===== src/rtl/button_pkg.sv =====
// button_pkg: shared types and default constants for the push-button
// debounce slice.
//   button_state_t      : debounce FSM state encoding
//   DEBOUNCE_10MS_12MHZ : stable-time qualification, 10 ms at 12 MHz
//   LONG_1S_12MHZ       : long-press hold time, 1 s at 12 MHz
//   PRESS_COUNT_W       : width of the running press counter
package button_pkg;

  typedef enum logic [1:0] {
    RELEASED,
    PRESS_WAIT,
    PRESSED,
    RELEASE_WAIT
  } button_state_t;

  localparam int unsigned DEBOUNCE_10MS_12MHZ = 120000;
  localparam int unsigned LONG_1S_12MHZ       = 12000000;
  localparam int unsigned PRESS_COUNT_W       = 8;

endpackage


===== src/rtl/button_debounce_sync_2ff.sv =====
// sync_2ff: 1-bit two-flop synchronizer for asynchronous pins.
//   clock_12mhz : destination clock
//   reset_n     : asynchronous active-low reset, both flops load RESET_VALUE
//   d           : asynchronous input
//   q           : synchronized output (two clock_12mhz cycles of latency)
module sync_2ff #(
  parameter logic RESET_VALUE = 1'b0
) (
  input  logic clock_12mhz,
  input  logic reset_n,
  input  logic d,
  output logic q
);

  logic meta;

  always_ff @(posedge clock_12mhz or negedge reset_n) begin
    if (!reset_n) begin
      meta <= RESET_VALUE;
      q    <= RESET_VALUE;
    end else begin
      meta <= d;
      q    <= meta;
    end
  end

endmodule


===== src/rtl/button_debounce.sv =====
// button_debounce: synchronizes and debounces a raw push-button pin.
//   clock_12mhz   : system clock, 12 MHz
//   reset_n       : asynchronous active-low reset
//   button_raw    : raw pin, asynchronous to clock_12mhz
//   button_level  : debounced state, 1 = pressed
//   press_pulse   : one-cycle strobe on an accepted press
//   release_pulse : one-cycle strobe on an accepted release
//   long_pulse    : one-cycle strobe once a press has been held LONG_CYCLES
//                   (only with BUTTON_LONG_PRESS_EN defined, otherwise 0)
//   press_count   : accepted presses, modulo 256
// Build option: BUTTON_LONG_PRESS_EN enables the long-press counter.
module button_debounce
  import button_pkg::*;
#(
  parameter int unsigned DEBOUNCE_CYCLES = DEBOUNCE_10MS_12MHZ,
  parameter int unsigned LONG_CYCLES     = LONG_1S_12MHZ,
  parameter bit          ACTIVE_LOW      = 1'b1
) (
  input  logic                     clock_12mhz,
  input  logic                     reset_n,
  input  logic                     button_raw,
  output logic                     button_level,
  output logic                     press_pulse,
  output logic                     release_pulse,
  output logic                     long_pulse,
  output logic [PRESS_COUNT_W-1:0] press_count
);

  localparam int unsigned DW = $clog2(DEBOUNCE_CYCLES);
  localparam logic [DW-1:0] DEB_LAST = DW'(DEBOUNCE_CYCLES - 1);

  button_state_t state;
  logic [DW-1:0] deb_cnt;
  logic          pressed_raw;
  logic          s;

  // Normalise polarity before synchronizing so reset value 0 is "released".
  assign pressed_raw = button_raw ^ ACTIVE_LOW;

  sync_2ff #(
    .RESET_VALUE(1'b0)
  ) u_sync (
    .clock_12mhz(clock_12mhz),
    .reset_n    (reset_n),
    .d          (pressed_raw),
    .q          (s)
  );

`ifdef BUTTON_LONG_PRESS_EN
  localparam int unsigned LW = $clog2(LONG_CYCLES);
  localparam logic [LW-1:0] LONG_LAST = LW'(LONG_CYCLES - 1);

  logic [LW-1:0] long_cnt;
  logic          long_done;
`else
  assign long_pulse = 1'b0;
`endif

  always_ff @(posedge clock_12mhz or negedge reset_n) begin
    if (!reset_n) begin
      state         <= RELEASED;
      deb_cnt       <= '0;
      button_level  <= 1'b0;
      press_pulse   <= 1'b0;
      release_pulse <= 1'b0;
      press_count   <= '0;
`ifdef BUTTON_LONG_PRESS_EN
      long_cnt      <= '0;
      long_done     <= 1'b0;
      long_pulse    <= 1'b0;
`endif
    end else begin
      press_pulse   <= 1'b0;
      release_pulse <= 1'b0;
`ifdef BUTTON_LONG_PRESS_EN
      long_pulse    <= 1'b0;
`endif
      case (state)
        RELEASED: begin
          if (s) begin
            state   <= PRESS_WAIT;
            deb_cnt <= '0;
          end
        end
        PRESS_WAIT: begin
          if (!s) begin
            state <= RELEASED;
          end else if (deb_cnt == DEB_LAST) begin
            state        <= PRESSED;
            press_pulse  <= 1'b1;
            button_level <= 1'b1;
            press_count  <= press_count + PRESS_COUNT_W'(1);
          end else begin
            deb_cnt <= deb_cnt + DW'(1);
          end
        end
        PRESSED: begin
          if (!s) begin
            state   <= RELEASE_WAIT;
            deb_cnt <= '0;
          end
`ifdef BUTTON_LONG_PRESS_EN
          // Counter parks at LONG_LAST; long_done blocks repeats until release.
          else if (!long_done) begin
            if (long_cnt == LONG_LAST) begin
              long_pulse <= 1'b1;
              long_done  <= 1'b1;
            end else begin
              long_cnt <= long_cnt + LW'(1);
            end
          end
`endif
        end
        RELEASE_WAIT: begin
          if (s) begin
            state <= PRESSED;
          end else if (deb_cnt == DEB_LAST) begin
            state         <= RELEASED;
            release_pulse <= 1'b1;
            button_level  <= 1'b0;
`ifdef BUTTON_LONG_PRESS_EN
            long_cnt      <= '0;
            long_done     <= 1'b0;
`endif
          end else begin
            deb_cnt <= deb_cnt + DW'(1);
          end
        end
        default: state <= RELEASED;
      endcase
    end
  end

endmodule


===== config.mk =====
export PLATFORM = ihp-sg13g2
export DESIGN_NAME = button_debounce
export DESIGN_NICKNAME = d
export VERILOG_FILES = /design/src/rtl/button_pkg.sv /design/src/rtl/button_debounce_sync_2ff.sv /design/src/rtl/button_debounce.sv
export SDC_FILE = /design/constraint.sdc
export NUM_CORES = 1
export LEC_CHECK = 0
export ABC_CLOCK_PERIOD_IN_PS = 1550
export BUFFER_PORTS_ARGS = -buffer_cell sg13g2_buf_2
export CAP_MARGIN = 20
export CORE_MARGIN = 20
export CORE_UTILIZATION = 51
export DETAILED_ROUTE_END_ITERATION = 10
export PLACE_DENSITY = 0.82
export SLEW_MARGIN = 20
export SYNTH_ARGS = -nofsm -noshare
export SYNTH_HDL_FRONTEND = slang
export SYNTH_SLANG_ARGS = --single-unit

===== constraint.sdc =====
create_clock -name clock_12mhz -period 1.55 [get_ports clock_12mhz]
set_input_delay 0 -clock clock_12mhz [delete_from_list [all_inputs] [get_ports clock_12mhz]]
set_output_delay 0 -clock clock_12mhz [all_outputs]
set_load 0.1 [all_outputs]

==> results of run 1 <==
synth_stat cells (3+ instances only):
| cell | instances |
|---|---|
| a21oi_1 | 10 |
| buf_1 | 4 |
| dfrbpq_1 | 32 |
| inv_1 | 16 |
| mux2_1 | 4 |
| nand2_1 | 10 |
| nand3_1 | 10 |
| nand4_1 | 12 |
| nor2_1 | 10 |
| nor2b_1 | 4 |
| nor3_1 | 7 |
| nor4_1 | 5 |
| o21ai_1 | 21 |
| or3_1 | 3 |
| xnor2_1 | 10 |
repair_timing:
item | CTS | global route
setup endpoints to repair | 0 | 1
gates resized for setup | 0 | 1
endpoints found under the hold margin | 4 | 0
hold buffers | 2 | 0
cells in the final DEF (no fill, tap or decap):
cell type,instances
a21oi_1,10
a22oi_1,1
and2_1,2
and3_1,1
and4_1,1
buf_1,11
buf_2,13
buf_4,9
dfrbpq_1,32
dlygate4sd3_1,2
inv_1,16
mux2_1,4
nand2_1,10
nand2b_1,1
nand3_1,10
nand4_1,12
nor2_1,10
nor2_2,1
nor2b_1,4
nor3_1,7
nor3_2,1
nor4_1,4
nor4_2,2
o21ai_1,21
or3_1,3
or4_1,2
tielo,1
xnor2_1,10
xor2_1,2
where the power goes:
part | internal, µW | switching (µW)
clock network | 212 | 183
logic | 24.0 | 47.0
registers | 1160 | 26.0
how the worst min path moves through the flow:
stage,start,endpoint,cells after the start
6_report,u_sync.meta,u_sync.q,0
3_5_place_dp,button_raw,u_sync.meta,2
5_1_grt,u_sync.meta,u_sync.q,0
3_3_place_gp,button_raw,u_sync.meta,2
2_1_floorplan,button_raw,u_sync.meta,1
4_1_cts,u_sync.meta,u_sync.q,0
layer usage:
layer   vias up  track usage (%)  routed length, µm
Metal5        -                0                  0
Metal4        0                0                104
Metal3       30             7.45               2020
Metal2      619             14.3               2640
Metal1      699                -                  -
stage by stage:
| step | util, % | setup slack (ns) | power, µW |
|---|---|---|---|
| floorplan | - | 0.253 | 1230 |
| global placement | 57.1 | 0.226 | 1250 |
| detailed placement | 57.1 | 0.164 | 1260 |
| CTS | 60.1 | 0.143 | 1660 |
| global route | 60.3 | 0.0539 | 1700 |
| finish | 60.3 | 0.135 | 1650 |
worst reg2reg max path, stage delays in order, from the launching register on:
cell and delay (ns):
dfrbpq_1 0.24, nand4_1 0.29, buf_1 0.17, nor3_1 0.20
nand4_1 0.19, mux2_1 0.17, o21ai_1 0.04
registers in the layout, indices dropped and copies added (netlist names):
register / count
button_level: 1
deb_cnt: 17
press_count: 8
press_pulse: 1
release_pulse: 1
state: 2
u_sync.meta: 1
u_sync.q: 1
area by class of cell:
| cell class | count | area [µm²] | share of cell area, % |
|---|---|---|---|
| flip-flops and latches | 32 | 1570 | 48.0 |
| multi-input cells | 119 | 1240 | 38.0 |
| repair buffers | 26 | 230 | 7.06 |
| clock buffers | 9 | 131 | 4.00 |
| inverters | 16 | 87.1 | 2.67 |
| tie cells | 1 | 7.26 | 0.222 |
kinds of logic (layout without fill, tap and decap cells):
family	count (synthesis)	count (layout)	share of synthesized area (%)
AOI/OAI and AO/OA	32	32	10.0
xor gates and xnor gates	12	12	5.96
buffers and inverters	20	51	3.98
DFF	32	32	53.7
muxes	4	4	2.48
other	1	1	0.248
and+or+nand+nor	71	71	23.7
==> impl_metrics.csv, run 1 <==
group,metric,value,unit
timing,fmax,707,MHz
worst_setup_path,worst-path-buf-inv,1,
synth,synth.ff_latch_count,32,
worst_setup_path,path_cells,"nand4_1 > buf_1 > nor3_1 > nand4_1 > mux2_1 > o21ai_1",
synth,synthFlopType,"dfrbpq_1",
place,dp_hpwl,3690,µm
clock_tree,clock-root-buffer,"buf_4",
place,dp.cells,192,
final_layout,final_area,0.00326,mm²
timing,setup_tns,0,ns
synth,synth.top_cell.area_share,53.7,%
synth,yosys.area.top_type,"dfrbpq_1",
status,outcome,"finished clean",
floorplanning,ioPinCount,15,
worst_setup_path,worstPathRequired,1.65,ns
final_layout,fillCellCount,283,
final_layout,drive_above_1_share,12.8,%
synth,synth_warnings,1,
pwr,power_leakage,0.148,µW
clock_tree,clock_sinks,32,
timing,drv_slew,0,
worst_setup_path,cp-start-kind,"register",
place,portBuffers,13,
global_routing,grt_overflow,0,
timing,fanout_violations,0,
synth,synth_area_per_cell,17.0,µm²
timing,final.setup_skew,0.00570,ns
clock_tree,numCtsBuffers,9,
clock_tree,cts_tree,"built",
timing,rsz0062_at_grt,"false",
worst_setup_path,r2r_slack,0.14,ns
clock_tree,cts.clk_slew.worst_paths,0.04,ns
worst_setup_path,cp-startpoint,"deb_cnt[2]",
synth,synth_area_leaders,"dfrbpq_1 54%, o21ai_1 6.5%, xnor2_1 5.0%",
detailed_routing,drcViolationCount,0,
timing,hold_slack,0.194,ns
timing,setup_viol,0,
run,drv_cap,0,
pwr,power_density,505,mW/mm²
worst_setup_path,cpMostUsedCell,"nand4_1",
final_layout,n_antenna_cell,0,
worst_setup_path,rr_worst_depth,6,
detailed_routing,drt_wl_total,4760,µm
synth,seq_area_frac_synth,53.7,%
place,routabilityCongestion,0.510,
timing,finalCriticalPeriod,1.41,ns
timing,maxSlewHeadroom,85.9,%
final_layout,nets,208,
floorplanning,coreArea,0.00541,mm²
worst_setup_path,endpoint,"deb_cnt[14]",
detailed_routing,via_count,1348,
worst_setup_path,crit_type,"reg -> reg",
worst_setup_path,end_kind,"register",
synth,syn_inst,172,
clock_tree,cts.htree.levels,3,
detailed_routing,drt-pass1-iter-count,4,
worst_setup_path,slowest_stage,"nand4_1",
clock_tree,clock_path_buffers,2,
place,place_area,0.00309,mm²
detailed_routing,route.detailed.wl_per_inst,23.5,µm
final_layout,layoutNonFillerInstCount,203,
floorplanning,dieHeight,116,µm
global_routing,grt_start_max_net_pins,9,
detailed_routing,viasPerCell,6.64,
floorplanning,die_w,116,µm
synth,synth.cell_area,0.00292,mm²
floorplanning,row_count,19,
clock_tree,postCtsSetupRepairBufs,0,
clock_tree,clk_latency,0.22,ns
worst_setup_path,r2r_start,"deb_cnt[2]",
worst_setup_path,r2r_end,"deb_cnt[14]",
final_layout,area_delta_synth_final,11.7,%
worst_setup_path,cp_max_fo,6,
floorplanning,initial_utilization,54.0,%
synth,syn-num-nets,175,
detailed_routing,postRouteAntennaNets,0,
floorplanning,nWellTaps,0,
detailed_routing,drt_iter0_drc,74,
timing,hold_violations,0,
worst_setup_path,slowest_delay,0.29,ns
synth,yosysUniqueCellTypes,26,
global_routing,grt_pass1_vias,1311,
pwr,vdd_drop_max,0.00219,V
global_routing,track_usage,5.20,%
worst_setup_path,cp_num_cells,6,
global_routing,antenna_found_initial,0,
hold_path,hold_path_class,"reg -> reg",
worst_setup_path,cp.arrival,1.52,ns
global_routing,grt_pass1_wl,7920,µm
timing,worstMarginPinSlew,0.353,ns
worst_setup_path,crit_family,"simple AND/OR/NAND/NOR gates",
timing,timing.final.crit_share,91.3,%
floorplanning,die_area,0.0134,mm²
Power figures use the tool's default switching activity.
==> run 2, diff against run 1 <==
--- a/config.mk
+++ b/config.mk
@@ -6,7 +6,7 @@
 export NUM_CORES = 1
 export LEC_CHECK = 0
 export ABC_CLOCK_PERIOD_IN_PS = 1550
-export BUFFER_PORTS_ARGS = -buffer_cell sg13g2_buf_2
+export BUFFER_PORTS_ARGS = -buffer_cell sg13g2_buf_4
 export CAP_MARGIN = 20
 export CORE_MARGIN = 20
 export CORE_UTILIZATION = 51
==> run 2 against run 1 <==
Against the previous run:
- count of clock-buffer cells in the layout unchanged
- clock skew increased by 0.0028 ns
- register-to-register slack improved by 0.02 ns
- setup slack improved by 0.019 ns
- worst hold slack improved by 0.0023 ns
- largest cell class unchanged
- wire length increased by 2.2%
- combinational power increased by 3.0%
- sequential share of layout area decreased by 1.1 points
- core utilization increased by 1.4 points
==> impl_metrics.csv, run 2 (synthesis results as in run 1) <==
group,metric,value,unit
status,outcome,"finished clean",
floorplanning,ioPinCount,15,
timing,drv_slew,0,
worst_setup_path,rr_worst_depth,5,
final_layout,fillCellCount,284,
final_layout,drive_above_1_share,13.7,%
worst_setup_path,r2r_slack,0.15,ns
final_layout,reg_top3,"deb_cnt (17), press_count (8), state (2)",
timing,timing.final.crit_share,90.0,%
worst_setup_path,crit_family,"simple AND/OR/NAND/NOR gates",
worst_setup_path,worst-path-buf-inv,0,
timing,fmax,716,MHz
detailed_routing,drt_iter0_drc,125,
detailed_routing,viasPerCell,6.72,
clock_tree,clock-root-buffer,"buf_4",
pwr,switching_share,15.5,%
timing,rsz0062_at_grt,"false",
pwr,netSwitchingPower,255,µW
timing,final.setup_skew,0.00846,ns
pwr,p_comb_share,4.4,%
run,drv_cap,0,
pwr,power_density,493,mW/mm²
pwr,power_leakage,0.145,µW
final_layout,seqCellArea,0.00157,mm²
detailed_routing,drcViolationCount,0,
worst_setup_path,slowest_stage,"nor4_2",
final_layout,multiInputGateArea,0.00123,mm²
global_routing,track_usage,5.48,%
floorplanning,nWellTaps,0,
clock_tree,clock_sinks,32,
final_layout,n_antenna_cell,0,
worst_setup_path,r2r_start,"deb_cnt[0]",
detailed_routing,postRouteAntennaNets,0,
global_routing,grt_pass1_vias,1336,
floorplanning,die_w,116,µm
pwr,p_seq_share,71.7,%
final_layout,final_cell_mix,"32 x dfrbpq_1, 23 x buf_4, 21 x o21ai_1",
hold_path,min_from,"u_sync.meta",
clock_tree,cts.clk_slew.worst_paths,0.04,ns
pwr,power_frac_clock,23.9,%
timing,hold_violations,0,
timing,postLayoutSetupSlackWorst,0.154,ns
detailed_routing,via_count,1371,
detailed_routing,drt-pass1-iter-count,4,
detailed_routing,drt_wl_total,4870,µm
floorplanning,coreArea,0.00541,mm²
timing,fanout_violations,0,
floorplanning,dieHeight,116,µm
worst_setup_path,end_kind,"register",
worst_setup_path,slowest_delay,0.30,ns
final_layout,largest_register_ffs,17,
hold_path,holdPathStages,0,
worst_setup_path,cp.arrival,1.49,ns
final_layout,layoutNonFillerInstCount,204,
final_layout,final_common_cell,"dfrbpq_1",
worst_setup_path,cp-startpoint,"deb_cnt[0]",
place,portBuffers,13,
clock_tree,clk_latency,0.22,ns
final_layout,nets,209,
global_routing,grt_pass1_wl,8240,µm
place,dp.cells,192,
timing,maxSlewHeadroom,85.4,%
timing,worstMarginPinSlew,0.367,ns
floorplanning,die_area,0.0134,mm²
final_layout,top_register,"deb_cnt",
clock_tree,cts_tree,"built",
global_routing,antenna_found_initial,0,
clock_tree,clock_path_buffers,2,
timing,finalCriticalPeriod,1.40,ns
place,pre_cts_ws,0.118,ns
hold_path,holdPathEnd,"u_sync.q",
pwr,p_int,1390,µW
worst_setup_path,worstPathRequired,1.65,ns
floorplanning,row_count,19,
worst_setup_path,path_cells,"and4_1 > nand3_1 > nor4_2 > nand4_1 > xnor2_1",
worst_setup_path,r2r_end,"press_count[7]",
final_layout,area_delta_synth_final,14.4,%
floorplanning,initial_utilization,54.0,%
timing,setup_viol,0,
global_routing,grt_overflow,0,
clock_tree,cts.htree.levels,3,
place,routabilityCongestion,0.503,
worst_setup_path,cp-start-kind,"register",
hold_path,hold_path_class,"reg -> reg",
place,dp_hpwl,3590,µm
worst_setup_path,crit_type,"reg -> reg",
global_routing,grt_start_max_net_pins,9,
timing,setup_tns,0,ns
clock_tree,numCtsBuffers,9,
worst_setup_path,cp_max_fo,8,
detailed_routing,route.detailed.wl_per_inst,23.9,µm
pwr,vdd_drop_max,0.00310,V
## run 2: cell types whose count changed in the layout (fill, tap and decap cells not counted), sizes merged
cell,change
buf,+1
## run 2: cell type report
class / instances / share of cell area [%]
clock buffer: 9 / 3.91
multi-input combinational: 119 / 36.8
timing repair buffer: 27 / 9.55
sequential: 32 / 46.9
inverter: 16 / 2.61
tie: 1 / 0.217
## run 2: worst max path at each step
| stage | slack, ns | depth (start not counted) | end |
|---|---|---|---|
| 2_1_floorplan | 0.25 | 4 | press_count[7] |
| 3_3_place_gp | 0.21 | 6 | press_count[2] |
| 3_5_place_dp | 0.12 | 6 | deb_cnt[14] |
| 4_1_cts | 0.11 | 6 | deb_cnt[14] |
| 5_1_grt | 0.03 | 6 | press_count[2] |
| 6_report | 0.15 | 5 | press_count[7] |
## run 2: per-stage QoR
stage          hold WS, ns  area (µm²)  util [%]  total power (µW)
2_1_floorplan       0.0508        2920         -              1230
3_3_place_gp         0.121        3160      58.4              1250
3_5_place_dp         0.122        3160      58.4              1260
4_1_cts              0.197        3330      61.4              1660
5_1_grt              0.201        3340      61.7              1700
6_report             0.197        3340      61.7              1650
## run 2: worst reg2reg max path: stages (launching register included)
cell	delay, ns
dfrbpq_1	0.25
and4_1	0.21
nand3_1	0.21
nor4_2	0.30
nand4_1	0.19
xnor2_1	0.12
## run 2: power groups by stage
| stage | clock network [µW] | registers, µW | logic, µW |
|---|---|---|---|
| after floorplan | 0 | 1190 | 42.1 |
| after global placement | 0 | 1190 | 65.8 |
| after detailed placement | 0 | 1190 | 69.2 |
| after CTS | 403 | 1180 | 73.1 |
| after global routing | 436 | 1190 | 82.0 |
| final | 393 | 1180 | 73.2 |
## run 2: repair_timing
action                                  4_1_cts  5_1_grt
hold buffers                                  2        0
endpoints found under the hold margin         7        0
setup buffers                                 0        1
gates resized for setup                       0        1
endpoints found under the setup margin        0        3
## run 2: layer usage
layer | GRT usage, % | wire length, µm
Metal5 | 0 | 0
Metal4 | 0 | 229
Metal3 | 7.56 | 1990
Metal2 | 15.4 | 2650
